<file path="src/rtl/nibbler_pkg.sv">
// Shared types and constants for the Nibbler 4-bit CPU control unit.
package nibbler_pkg;

    typedef enum logic [3:0] {
        OP_JC   = 4'h0,
        OP_JNC  = 4'h1,
        OP_CMPI = 4'h2,
        OP_CMPM = 4'h3,
        OP_LIT  = 4'h4,
        OP_IN   = 4'h5,
        OP_LD   = 4'h6,
        OP_ST   = 4'h7,
        OP_JZ   = 4'h8,
        OP_JNZ  = 4'h9,
        OP_ADDI = 4'hA,
        OP_ADDM = 4'hB,
        OP_JMP  = 4'hC,
        OP_OUT  = 4'hD,
        OP_NORI = 4'hE,
        OP_NORM = 4'hF
    } opcode_t;

    typedef enum logic [1:0] {
        ALU_PASS = 2'd0,
        ALU_ADD  = 2'd1,
        ALU_NOR  = 2'd2,
        ALU_CMP  = 2'd3
    } alu_op_t;

    // Encoding 3 is never produced by the decoder.
    typedef enum logic [1:0] {
        SRC_IMM  = 2'd0,
        SRC_RAM  = 2'd1,
        SRC_IN   = 2'd2,
        SRC_NONE = 2'd3
    } alu_src_t;

    localparam logic PHASE_FETCH = 1'b0;
    localparam logic PHASE_EXEC  = 1'b1;

    // Decoded execute-cycle strobes plus the flag-update controls.
    typedef struct packed {
        logic     pc_inc;
        logic     pc_load;
        logic     accu_we;
        alu_op_t  alu_op;
        alu_src_t alu_src;
        logic     ram_we;
        logic     ram_oe;
        logic [1:0] in_sel;
        logic     c_we;     // carry register takes a new value
        logic     c_clr;    // new carry value is 0 instead of alu_carry
        logic     z_we;     // zero register takes alu_zero
    } strobe_t;

    localparam strobe_t STROBE_IDLE = '0;

    // Branch condition, evaluated on the flags registered before this execute.
    function automatic logic jump_taken(input opcode_t op, input logic c, input logic z);
        logic take;
        take = 1'b0;
        case (op)
            OP_JC:   take = c;
            OP_JNC:  take = ~c;
            OP_JZ:   take = z;
            OP_JNZ:  take = ~z;
            OP_JMP:  take = 1'b1;
            default: take = 1'b0;
        endcase
        return take;
    endfunction

endpackage

</file>
<file path="src/rtl/nibbler_if.sv">
// Bus between the Nibbler control unit and the rest of the CPU
// (program ROM/PC, ALU/accumulator datapath, RAM and I/O ports).
interface nibbler_if #(
    parameter int NUM_OUT = 3
);
    import nibbler_pkg::*;

    logic [3:0]         instr;
    logic [3:0]         operand;
    logic               alu_carry;
    logic               alu_zero;

    logic               phase;
    logic [3:0]         ir;
    logic               pc_inc;
    logic               pc_load;
    logic               accu_we;
    alu_op_t            alu_op;
    alu_src_t           alu_src;
    logic               ram_we;
    logic               ram_oe;
    logic [NUM_OUT-1:0] out_we;
    logic [1:0]         in_sel;
    logic               carry;
    logic               zero;

    // Control unit side
    modport master (
        input  instr, operand, alu_carry, alu_zero,
        output phase, ir, pc_inc, pc_load, accu_we, alu_op, alu_src,
               ram_we, ram_oe, out_we, in_sel, carry, zero
    );

    // Datapath / program memory side
    modport slave (
        output instr, operand, alu_carry, alu_zero,
        input  phase, ir, pc_inc, pc_load, accu_we, alu_op, alu_src,
               ram_we, ram_oe, out_we, in_sel, carry, zero
    );

endinterface

</file>
<file path="src/rtl/nibbler_decode.sv">
// Combinational opcode decoder: latched opcode, port select and flags
// in, execute-cycle strobe bundle and one-hot output-port strobe out.
module nibbler_decode
    import nibbler_pkg::*;
#(
    parameter int NUM_OUT = 3
) (
    input  logic [3:0]         ir,
    input  logic [1:0]         sel,
    input  logic               carry,
    input  logic               zero,
    output strobe_t            strobe,
    output logic [NUM_OUT-1:0] out_we
);

    opcode_t op;
    assign op = opcode_t'(ir);

    // Per-opcode strobe decode; every path that is not a taken jump steps the PC.
    always_comb begin
        strobe         = STROBE_IDLE;
        out_we         = '0;
        strobe.pc_inc  = 1'b1;
        case (op)
            OP_JC, OP_JNC, OP_JZ, OP_JNZ, OP_JMP: begin
                strobe.pc_load = jump_taken(op, carry, zero);
                strobe.pc_inc  = ~jump_taken(op, carry, zero);
            end
            OP_LIT: begin
                strobe.accu_we = 1'b1;
                strobe.alu_op  = ALU_PASS;
                strobe.alu_src = SRC_IMM;
                strobe.in_sel  = sel;
            end
            OP_LD: begin
                strobe.accu_we = 1'b1;
                strobe.alu_op  = ALU_PASS;
                strobe.alu_src = SRC_RAM;
                strobe.ram_oe  = 1'b1;
                strobe.in_sel  = sel;
            end
            OP_IN: begin
                // Out-of-range ports are still selected; the datapath returns 0.
                strobe.accu_we = 1'b1;
                strobe.alu_op  = ALU_PASS;
                strobe.alu_src = SRC_IN;
                strobe.in_sel  = sel;
            end
            OP_ADDI, OP_ADDM: begin
                strobe.accu_we = 1'b1;
                strobe.alu_op  = ALU_ADD;
                strobe.alu_src = (op == OP_ADDM) ? SRC_RAM : SRC_IMM;
                strobe.ram_oe  = (op == OP_ADDM);
                strobe.c_we    = 1'b1;
                strobe.z_we    = 1'b1;
            end
            OP_NORI, OP_NORM: begin
                strobe.accu_we = 1'b1;
                strobe.alu_op  = ALU_NOR;
                strobe.alu_src = (op == OP_NORM) ? SRC_RAM : SRC_IMM;
                strobe.ram_oe  = (op == OP_NORM);
                strobe.c_we    = 1'b1;
                strobe.c_clr   = 1'b1;
                strobe.z_we    = 1'b1;
            end
            OP_CMPI, OP_CMPM: begin
                // Subtract for flags only; the accumulator keeps its value.
                strobe.alu_op  = ALU_CMP;
                strobe.alu_src = (op == OP_CMPM) ? SRC_RAM : SRC_IMM;
                strobe.ram_oe  = (op == OP_CMPM);
                strobe.c_we    = 1'b1;
                strobe.z_we    = 1'b1;
            end
            OP_ST: begin
                strobe.ram_we  = 1'b1;
            end
            OP_OUT: begin
                for (int i = 0; i < NUM_OUT; i++) begin
                    out_we[i] = (sel == 2'(i));
                end
            end
            default: begin
                strobe.pc_inc = 1'b1;
            end
        endcase
    end

endmodule

</file>
<file path="src/rtl/nibbler_control.sv">
// Nibbler control unit: fetch/execute phase register, instruction
// register, CARRY/ZERO flags, and enable/phase gating of the decoded strobes.
module nibbler_control
    import nibbler_pkg::*;
#(
    parameter int NUM_OUT = 3,
    parameter int NUM_IN  = 3
) (
    input  logic      clk,
    input  logic      reset,
    input  logic      en,
    nibbler_if.master bus
);

    // Port indices share the 2-bit operand field; index 3 is reserved as "no port".
    if (NUM_OUT < 1 || NUM_OUT > 3 || NUM_IN < 1 || NUM_IN > 4) begin : g_param_check
        $error("nibbler_control: NUM_OUT must be 1..3 and NUM_IN 1..4");
    end

    logic               phase_q;
    logic [3:0]         ir_q;
    logic               carry_q;
    logic               zero_q;
    logic               exec_active;
    logic               fetch_active;
    strobe_t            dec;
    logic [NUM_OUT-1:0] dec_out_we;

    assign exec_active  = en && (phase_q == PHASE_EXEC);
    assign fetch_active = en && (phase_q == PHASE_FETCH);

    nibbler_decode #(
        .NUM_OUT (NUM_OUT)
    ) u_decode (
        .ir     (ir_q),
        .sel    (bus.operand[1:0]),
        .carry  (carry_q),
        .zero   (zero_q),
        .strobe (dec),
        .out_we (dec_out_we)
    );

    // Phase toggles each enabled cycle, so every instruction is fetch + execute.
    always_ff @(posedge clk or posedge reset) begin
        if (reset) begin
            phase_q <= PHASE_FETCH;
        end else if (en) begin
            phase_q <= ~phase_q;
        end
    end

    // Opcode nibble is captured at the edge that ends fetch.
    always_ff @(posedge clk or posedge reset) begin
        if (reset) begin
            ir_q <= '0;
        end else if (fetch_active) begin
            ir_q <= bus.instr;
        end
    end

    // Flags update at the edge that ends execute, only for flag-writing opcodes.
    always_ff @(posedge clk or posedge reset) begin
        if (reset) begin
            carry_q <= 1'b0;
            zero_q  <= 1'b0;
        end else if (exec_active) begin
            if (dec.c_we) begin
                carry_q <= dec.c_clr ? 1'b0 : bus.alu_carry;
            end
            if (dec.z_we) begin
                zero_q <= bus.alu_zero;
            end
        end
    end

    // Strobes are live only in an enabled execute cycle; reset clears the phase, which kills them at once.
    always_comb begin
        bus.pc_inc  = 1'b0;
        bus.pc_load = 1'b0;
        bus.accu_we = 1'b0;
        bus.alu_op  = ALU_PASS;
        bus.alu_src = SRC_IMM;
        bus.ram_we  = 1'b0;
        bus.ram_oe  = 1'b0;
        bus.out_we  = '0;
        bus.in_sel  = 2'b00;
        if (exec_active) begin
            bus.pc_inc  = dec.pc_inc;
            bus.pc_load = dec.pc_load;
            bus.accu_we = dec.accu_we;
            bus.alu_op  = dec.alu_op;
            bus.alu_src = dec.alu_src;
            bus.ram_we  = dec.ram_we;
            bus.ram_oe  = dec.ram_oe;
            bus.out_we  = dec_out_we;
            bus.in_sel  = dec.in_sel;
        end
    end

    assign bus.phase = phase_q;
    assign bus.ir    = ir_q;
    assign bus.carry = carry_q;
    assign bus.zero  = zero_q;

endmodule

</file>
<file path="src/flat_wrapper.sv">
// flat-port wrapper written by rule: the top's interface ports become plain ports
module nibbler_control_flat import nibbler_pkg::*;
#(
    parameter int NUM_OUT = 3,
    parameter int NUM_IN  = 3
)
  (clk, reset, en, bus_instr, bus_operand, bus_alu_carry, bus_alu_zero, bus_phase, bus_ir, bus_pc_inc, bus_pc_load, bus_accu_we, bus_alu_op, bus_alu_src, bus_ram_we, bus_ram_oe, bus_out_we, bus_in_sel, bus_carry, bus_zero);
  nibbler_if #(.NUM_OUT(NUM_OUT)) bus_i ();
  input  logic clk;
  input  logic reset;
  input  logic en;
  input wire logic [$bits(bus_i.instr)-1:0] bus_instr;
  input wire logic [$bits(bus_i.operand)-1:0] bus_operand;
  input wire logic [$bits(bus_i.alu_carry)-1:0] bus_alu_carry;
  input wire logic [$bits(bus_i.alu_zero)-1:0] bus_alu_zero;
  output wire logic [$bits(bus_i.phase)-1:0] bus_phase;
  output wire logic [$bits(bus_i.ir)-1:0] bus_ir;
  output wire logic [$bits(bus_i.pc_inc)-1:0] bus_pc_inc;
  output wire logic [$bits(bus_i.pc_load)-1:0] bus_pc_load;
  output wire logic [$bits(bus_i.accu_we)-1:0] bus_accu_we;
  output wire logic [$bits(bus_i.alu_op)-1:0] bus_alu_op;
  output wire logic [$bits(bus_i.alu_src)-1:0] bus_alu_src;
  output wire logic [$bits(bus_i.ram_we)-1:0] bus_ram_we;
  output wire logic [$bits(bus_i.ram_oe)-1:0] bus_ram_oe;
  output wire logic [$bits(bus_i.out_we)-1:0] bus_out_we;
  output wire logic [$bits(bus_i.in_sel)-1:0] bus_in_sel;
  output wire logic [$bits(bus_i.carry)-1:0] bus_carry;
  output wire logic [$bits(bus_i.zero)-1:0] bus_zero;
  assign bus_i.instr = bus_instr;
  assign bus_i.operand = bus_operand;
  assign bus_i.alu_carry = bus_alu_carry;
  assign bus_i.alu_zero = bus_alu_zero;
  assign bus_phase = bus_i.phase;
  assign bus_ir = bus_i.ir;
  assign bus_pc_inc = bus_i.pc_inc;
  assign bus_pc_load = bus_i.pc_load;
  assign bus_accu_we = bus_i.accu_we;
  assign bus_alu_op = bus_i.alu_op;
  assign bus_alu_src = bus_i.alu_src;
  assign bus_ram_we = bus_i.ram_we;
  assign bus_ram_oe = bus_i.ram_oe;
  assign bus_out_we = bus_i.out_we;
  assign bus_in_sel = bus_i.in_sel;
  assign bus_carry = bus_i.carry;
  assign bus_zero = bus_i.zero;
  nibbler_control #(.NUM_OUT(NUM_OUT), .NUM_IN(NUM_IN)) u_core (.clk(clk), .reset(reset), .en(en), .bus(bus_i));
endmodule
</file>
<file path="config.mk">
export PLATFORM = asap7
export DESIGN_NAME = nibbler_control_flat
export DESIGN_NICKNAME = d
export VERILOG_FILES = /design/src/rtl/nibbler_pkg.sv /design/src/rtl/nibbler_if.sv /design/src/rtl/nibbler_decode.sv /design/src/rtl/nibbler_control.sv /design/src/flat_wrapper.sv
export SDC_FILE = /design/constraint.sdc
export NUM_CORES = 1
export LEC_CHECK = 0
export BUFFER_PORTS_ARGS = -buffer_cell BUFx2_ASAP7_75t_R
export CELL_PAD_IN_SITES_DETAIL_PLACEMENT = 1
export CELL_PAD_IN_SITES_GLOBAL_PLACEMENT = 1
export CORE_ASPECT_RATIO = 0.8
export CORE_UTILIZATION = 33
export CORNER = TC
export CTS_CLUSTER_SIZE = 40
export DETAILED_ROUTE_END_ITERATION = 8
export GPL_ROUTABILITY_DRIVEN = 0
export GPL_TIMING_DRIVEN = 0
export MAX_ROUTING_LAYER = M5
export PLACE_DENSITY = 0.89
export SETUP_SLACK_MARGIN = 30.0
export SLEW_MARGIN = 20
export SYNTH_ARGS = -nofsm -noshare
export SYNTH_HDL_FRONTEND = slang
export SYNTH_SLANG_ARGS = --single-unit
</file>
<file path="constraint.sdc">
# times in ps, capacitances in fF
create_clock -name clk -period 260 [get_ports clk]
set_clock_uncertainty 15 [all_clocks]
set_input_delay 13 -clock clk [delete_from_list [all_inputs] [get_ports clk]]
set_output_delay 13 -clock clk [all_outputs]
set_load 10 [all_outputs]
</file>
==> results of run 1 <==
==> logic make-up after synthesis <==
logic type | synth area share [%]
AOI/OAI and AO/OA | 16.9
xor gates and xnor gates | 3.83
DFF | 31.7
and+or+nand+nor | 33.4
other | 0.522
buffers and inverters | 13.7
==> metrics by stage <==
stage | TNS, ps | instances
3_5_place_dp | -3.21 | 133
3_3_place_gp | -1.07 | 133
2_1_floorplan | 0 | 70
4_1_cts | -115 | 161
==> timing repair <==
item / in CTS
endpoints found under the setup margin: 14
setup buffers: 15
hold endpoints to repair: 14
resized for setup: 57
pin swaps: 7
hold buffers: 9
==> cells in the mapped netlist (all sizes together) <==
library cell / count
OA21: 6
AND5: 3
NAND2: 9
AO21: 3
INV: 10
AO32: 1
DFFASRHQN: 7
OA211: 2
BUF: 3
XNOR2: 2
AND2: 9
NOR2: 1
AOI211: 1
TIEHI: 1
AND4: 1
AND3: 4
NOR3: 1
==> reports/metrics.cfg, run 1 <==
[synthesis]
syn_avg_cell_area_um2=0.131
synth-seq-area-share_pct=31.7
ys_ff_latch=7
netlist_instances=64
synth_area_um2=8.38
netlist_top_cells_area=DFFASRHQNx1 32%, NAND2x1 9.4%, AND2x2 8.3%
yosysTopAreaCell=DFFASRHQNx1
synth_cell_types=26
synth_top_area_share_pct=31.7
yosys_warnings=1

[run_status]
status=stopped before the end
firstError=[ERROR DPL-0033] detailed placement checks failed during check placement.
stop_stage=5_1_grt

[cts]
root_buffer=BUFx2
htree_levels=1
numCtsBuffers=3
clockBufferDepth=2
clkSinkCount=7

[placed_design]
placed_cell_area_um2=12.9
dpl.hpwl_um=164
dp_slack_ps=-3.21
port_buffers=31

[floorplan]
io_pins=34
die-height_um=6.51
rows=16
fp.dieW_um=7.64
start_util_pct=34.9

[global_routing]
grt_start_max_net_pins=9

[sta]
worstEpCategory=top-level output
worst_endpoint=bus_pc_load

==> inputs of run 2 (changes only) <==
--- a/config.mk
+++ b/config.mk
@@ -6,18 +6,13 @@
 export NUM_CORES = 1
 export LEC_CHECK = 0
 export BUFFER_PORTS_ARGS = -buffer_cell BUFx2_ASAP7_75t_R
-export CELL_PAD_IN_SITES_DETAIL_PLACEMENT = 1
-export CELL_PAD_IN_SITES_GLOBAL_PLACEMENT = 1
-export CORE_ASPECT_RATIO = 0.8
-export CORE_UTILIZATION = 33
+export CORE_AREA = 1 1 9.1 9.3
 export CORNER = TC
-export CTS_CLUSTER_SIZE = 40
 export DETAILED_ROUTE_END_ITERATION = 8
+export DIE_AREA = 0 0 10.1 10.3
 export GPL_ROUTABILITY_DRIVEN = 0
 export GPL_TIMING_DRIVEN = 0
-export MAX_ROUTING_LAYER = M5
-export PLACE_DENSITY = 0.89
-export SETUP_SLACK_MARGIN = 30.0
+export PLACE_DENSITY_LB_ADDON = 0.15
 export SLEW_MARGIN = 20
 export SYNTH_ARGS = -nofsm -noshare
 export SYNTH_HDL_FRONTEND = slang
==> reports/metrics.cfg, run 2 <==
[cells_and_area]
largest_reg_flops=4
final_area_um2=17.4
fillers=329
diodes=0
layout_common_cells=32 x BUFx2, 15 x BUFx3, 13 x BUFx6f
nNetsFinal=145
drive_above_1_share_pct=71.8
syn2layout_area_growth_pct=108
final_common_cell=BUFx2

[sta]
post-route-period-util_pct=106
max-slew-margin-rel_pct=77.1
worst_slack_ps=-15.4
slew_violations=0
rsz0062_at_grt=true
max_slew.worst_pin.slew_ps=73.4
whs_ps=0.895
hold_violations=0
period_needed_ps=275
setup_viol=7
fmax_mhz=3630

[floorplan]
rows=30  ; +14
fp.dieW_um=10.1  ; +32%
dieArea_um2=104
start_util_pct=12.9  ; -22 points
die-height_um=10.3  ; +58%
coreArea_um2=65.2
io_pins=34  ; unchanged

[worst_setup_path]
start_kind=flop
arrival_ps=247
critPathRequiredTime_ps=232
crit_fanout=7
r2r.worst_path.cells=6
end_kind=output pin
critPathKind=reg -> out
reg2reg_slack_ps=54
rr_endpoint=u_core.bus.carry
reg2reg_from=u_core.bus.ir[2]

[cts]
htree_levels=1  ; unchanged
clkSinkCount=7  ; unchanged
clockBufferDepth=2  ; unchanged
root_buffer=BUFx2
clk_pin_slew_ps=15
clk_latency_ps=37
cts_tree=built
numCtsBuffers=3  ; unchanged

[global_routing]
grtUsageTotal_pct=2.82
grt_pass1_vias=854
grt_pass1_wl_um=377
overflow=0
grt_start_max_net_pins=9

[worst_hold_path]
min_path_type=in -> reg
holdPathEnd=u_core.bus.ir[3]
hp-start=bus_instr[3]
min_delay_path_depth=3

[route]
dr.pass1.iters=1
dr.first_iter.drc_count=0
via_per_inst=4.33
wl_m3_um=113
wirelength_um=235
wl_m4_um=18
wl_per_cell_um=1.23
via_count=827
wl_m2_um=88
drc=0
detail-route-antenna-nets=0

[synthesis]
ys_ff_latch=7  ; unchanged
synth-async-reset-ratio_pct=100  ; unchanged
synth_cell_types=26  ; unchanged
synthFlopType=DFFASRHQNx1
yosysMostFrequentCell=NAND2x1
synthTopCellsByCount=9 x NAND2x1, 8 x AND2x2, 7 x DFFASRHQNx1
synth_area_um2=8.38  ; unchanged
synth-seq-area-share_pct=31.7  ; unchanged
netlist_top_cells_area=DFFASRHQNx1 32%, NAND2x1 9.4%, AND2x2 8.3%
synth_top_area_share_pct=31.7  ; unchanged
syn_avg_cell_area_um2=0.131  ; unchanged
netlist_instances=64  ; unchanged
yosysTopAreaCell=DFFASRHQNx1
yosys_warnings=1  ; unchanged

[placed_design]
dp_slack_ps=5.30  ; +8.51 ps
port_buffers=31  ; unchanged
placed_cell_area_um2=12.7  ; -1.1%
dpl.hpwl_um=187  ; +14%

[power]
leakagePower_uw=0.0177
p_per_area_nw_per_um2=28000
power.total_uw=488
vdd.ir_drop.worst_mv=3.12

[run_status]
status=complete, but fails checks
violations=negative setup slack

[run]
drv_cap=0

[run 2: cell counts after synthesis]
No cell type changed its count.
[run 2: final cells by class]
cell class | count | area [um^2] | area share, %
timing repair buffer | 57 | 5.74 | 33.0
multi-input combinational | 43 | 5.47 | 31.4
sequential | 7 | 2.65 | 15.2
tap | 60 | 1.75 | 10.0
inverter | 10 | 0.685 | 3.93
buffer | 3 | 0.525 | 3.01
tie | 7 | 0.306 | 1.76
clock buffer | 4 | 0.292 | 1.67
[run 2: metal layers]
metal / part of all wire [%] / global-route usage [%]
M7: 0 / 0
M6: 0 / 0
M5: 6.0 / 1.59
M4: 7.7 / 1.39
M3: 48 / 5.47
M2: 37 / 5.36
[run 2: worst max-delay path by stage]
stage	start	end	slack (ps)	cells after the start
floorplan	u_core.bus.ir[2]	bus_alu_src[0]	3	6
global placement	u_core.bus.ir[2]	bus_alu_src[0]	5	7
detailed placement	u_core.bus.ir[2]	bus_alu_src[0]	5	7
CTS	u_core.bus.ir[2]	bus_alu_src[0]	-16	7
global route	u_core.bus.ir[3]	bus_pc_inc	-21	6
finish	u_core.bus.ir[2]	bus_alu_src[0]	-15	7
[run 2: per-stage QoR]
stage / std cells / utilization (%) / TNS (ps)
floorplan: 70 / - / 0
global placement: 161 / 19.6 / 0
detailed placement: 161 / 19.6 / 0
CTS: 186 / 24.5 / -90.7
global route: 191 / 26.7 / -117
finish: 191 / 26.7 / -65.8
[run 2: logic make-up after synthesis]
family,share of synthesized area (%)
AO/OA/AOI/OAI,16.9
XOR/XNOR,3.83
buffers and inverters,13.7
flip-flops,31.7
other,0.522
AND/OR/NAND/NOR,33.4
[run 2: critical path, stage by stage, from the launching register on]
cell and delay [ps]:
DFFASRHQNx1 60, BUFx12 33, INVx8 8, AND2x4 19
XNOR2x2 34, AND2x4 19, BUFx6f 17, BUFx12f 18
[run 2: repair_timing]
item | CTS | global route
gates resized for setup | 38 | 14
endpoints found under the setup margin | 14 | 14
pin swaps | 2 | 8
hold buffers | 9 | 2
setup buffers | 12 | 3
cloned | 0 | 0
endpoints found under the hold margin | 14 | 2
[run 2: power breakdown]
group	internal (uW)	switching, uW	leakage [uW]
Combinational	176	215	0.0162
Sequential	56.1	13.7	0.00128
Clock	15.5	11.5	0.000273
Total	248	240	0.0177
Power figures use the tool's default switching activity.
==> inputs of run 3 (changes only) <==
--- a/config.mk
+++ b/config.mk
@@ -12,8 +12,8 @@
 export DIE_AREA = 0 0 10.1 10.3
 export GPL_ROUTABILITY_DRIVEN = 0
 export GPL_TIMING_DRIVEN = 0
+export MAX_ROUTING_LAYER = M5
 export PLACE_DENSITY_LB_ADDON = 0.15
-export SLEW_MARGIN = 20
 export SYNTH_ARGS = -nofsm -noshare
 export SYNTH_HDL_FRONTEND = slang
 export SYNTH_SLANG_ARGS = --single-unit
==> reports/metrics.cfg, run 3 (synthesis results as in run 2) <==
[run_status]
status=complete, but fails checks
violations=negative setup slack

[power]
vdd.ir_drop.worst_mv=3.13  ; +0.27%
clockPowerShare_pct=5.5  ; about the same
seqPwrFrac_pct=14.3  ; about the same
p_per_area_nw_per_um2=28000  ; about the same
p_sw_uw=240  ; about the same
leakagePower_uw=0.0178  ; +0.31%
pwr-share-comb_pct=80.2  ; about the same
p_int_uw=248  ; +0.21%
power.total_uw=489  ; +0.11%
p_sw_share_pct=49.2  ; -0.051 points

[worst_setup_path]
r2r.worst_path.cells=6  ; unchanged
worst-path-stages=7  ; unchanged
crit_fanout=7  ; unchanged
start_kind=flop
critPathBufInv=4  ; unchanged
crit_chain=BUFx12 -> INVx8 -> AND2x4 -> XNOR2x2 -> AND2x4 -> BUFx6f -> BUFx12f
rr_endpoint=u_core.bus.carry
critPathKind=reg -> out
crit_slowest_cell=DFFASRHQNx1
worstSetupEndpoint=bus_alu_src[0]
crit_family=buffers and inverters
arrival_ps=248  ; about the same
reg2reg_slack_ps=54  ; about the same
critPathRequiredTime_ps=232  ; about the same
crit_start=u_core.bus.ir[2]
cpMostUsedCell=AND2x4
cpPeakStageDelay_ps=60  ; about the same
reg2reg_from=u_core.bus.ir[2]
end_kind=output pin

[cts]
clk_pin_slew_ps=14  ; about the same
clockBufferDepth=2  ; unchanged
root_buffer=BUFx2
clkSinkCount=7  ; unchanged
cts_tree=built
numCtsBuffers=3  ; unchanged
htree_levels=1  ; unchanged
clk_latency_ps=37  ; about the same

[route]
wl_per_cell_um=1.23  ; unchanged
detail-route-antenna-nets=0  ; unchanged
dr.first_iter.drc_count=0  ; unchanged
drc=0  ; unchanged
via_count=823  ; -0.48%
wirelength_um=235  ; unchanged
via_per_inst=4.31  ; -0.48%
dr.pass1.iters=1  ; unchanged

[sta]
post-route-period-util_pct=106  ; +0.23 points
fin_tns_setup_ps=-63.7  ; +2.11 ps
rsz0062_at_grt=true
fmax_mhz=3620  ; -0.21%
slew_violations=0  ; unchanged
period_needed_ps=276  ; +0.592 ps
max_slew.worst_pin.slew_ps=73.7  ; +0.308 ps
setup_viol=7  ; unchanged
hold_violations=0  ; unchanged
whs_ps=1.10  ; +0.202 ps
max-slew-margin-rel_pct=77.0  ; -0.096 points
worst_slack_ps=-16.0  ; -0.592 ps

[floorplan]
fp.dieW_um=10.1  ; unchanged
die-height_um=10.3  ; unchanged
io_pins=34  ; unchanged
rows=30  ; unchanged
start_util_pct=12.9  ; unchanged
dieArea_um2=104  ; unchanged
coreArea_um2=65.2  ; unchanged

[global_routing]
grt_start_max_net_pins=9  ; unchanged
grtUsageTotal_pct=3.68  ; +0.86 points
overflow=0  ; unchanged
grt_pass1_wl_um=380  ; +0.80%
grt_pass1_vias=846  ; -0.94%

[placed_design]
port_buffers=31  ; unchanged
dpl.hpwl_um=187  ; unchanged
placed_cell_area_um2=12.7  ; unchanged
dp_slack_ps=5.21  ; -0.0833 ps

[cells_and_area]
final_area_um2=17.5  ; +0.17%
final_common_cell=BUFx2
multi_input_area_um2=5.47  ; unchanged
diodes=0  ; unchanged
largest_reg_flops=4  ; unchanged
fillers=324  ; -1.5%
layout_common_cells=32 x BUFx2, 14 x BUFx3, 13 x BUFx6f
syn2layout_area_growth_pct=108
nNetsFinal=145  ; unchanged
seqCellArea_um2=2.65  ; unchanged
drive_above_1_share_pct=71.8  ; unchanged

[run]
drv_cap=0  ; unchanged

[worst_hold_path]
min_path_type=in -> reg

## run 3: through the flow
step / instances / utilization (%)
floorplan: 70 / -
global placement: 161 / 19.6
detailed placement: 161 / 19.6
global route: 191 / 26.8
finish: 191 / 26.8
CTS: 186 / 24.6
## run 3: cell type report
class / count / share of cell area [%]
Multi-Input combinational cell: 43 / 31.3
Sequential cell: 7 / 15.2
Tie cell: 7 / 1.75
Inverter: 10 / 3.93
Timing Repair Buffer: 57 / 33.1
Buffer: 3 / 3.01
Tap cell: 60 / 10.0
Clock buffer: 4 / 1.67
## run 3: worst min path at each step
| stage | from | to | slack (ps) | cells after the start |
|---|---|---|---|---|
| floorplan | reset | u_core.bus.carry | -8 | 1 |
| global placement | reset | u_core.bus.ir[1] | 13 | 2 |
| detailed placement | reset | u_core.bus.ir[1] | 13 | 2 |
| CTS | bus_instr[0] | u_core.bus.ir[0] | 0.3 | 3 |
| global route | bus_instr[2] | u_core.bus.ir[2] | 0.1 | 3 |
| finish | bus_instr[2] | u_core.bus.ir[2] | 1 | 3 |
## run 3: repair_timing
action / in CTS / in global routing
setup buffers: 12 / 3
setup endpoints to repair: 14 / 14
pin swaps: 2 / 8
gates resized for setup: 39 / 14
hold buffers: 9 / 2
hold endpoints to repair: 14 / 2
## run 3: layer usage
layer	global-route usage, %	wire [um]	up-vias
M6	-	0	0
M3	5.59	114	45
M7	-	0	-
M1	-	-	338
M4	1.11	15	19
M2	5.68	92	421
M5	1.43	12	0
## run 3: power by group through the flow
stage	logic, uW	clock network [uW]	registers (uW)
2_1_floorplan	249	0	73.0
3_3_place_gp	297	0	75.0
3_5_place_dp	297	0	75.1
4_1_cts	371	27.3	70.0
5_1_grt	407	28.2	71.1
6_report	392	26.9	69.7
## run 3: tightest hold or removal path, stage by stage
cell and delay, ps:
BUFx2 15, BUFx2 17, OA21x2 22
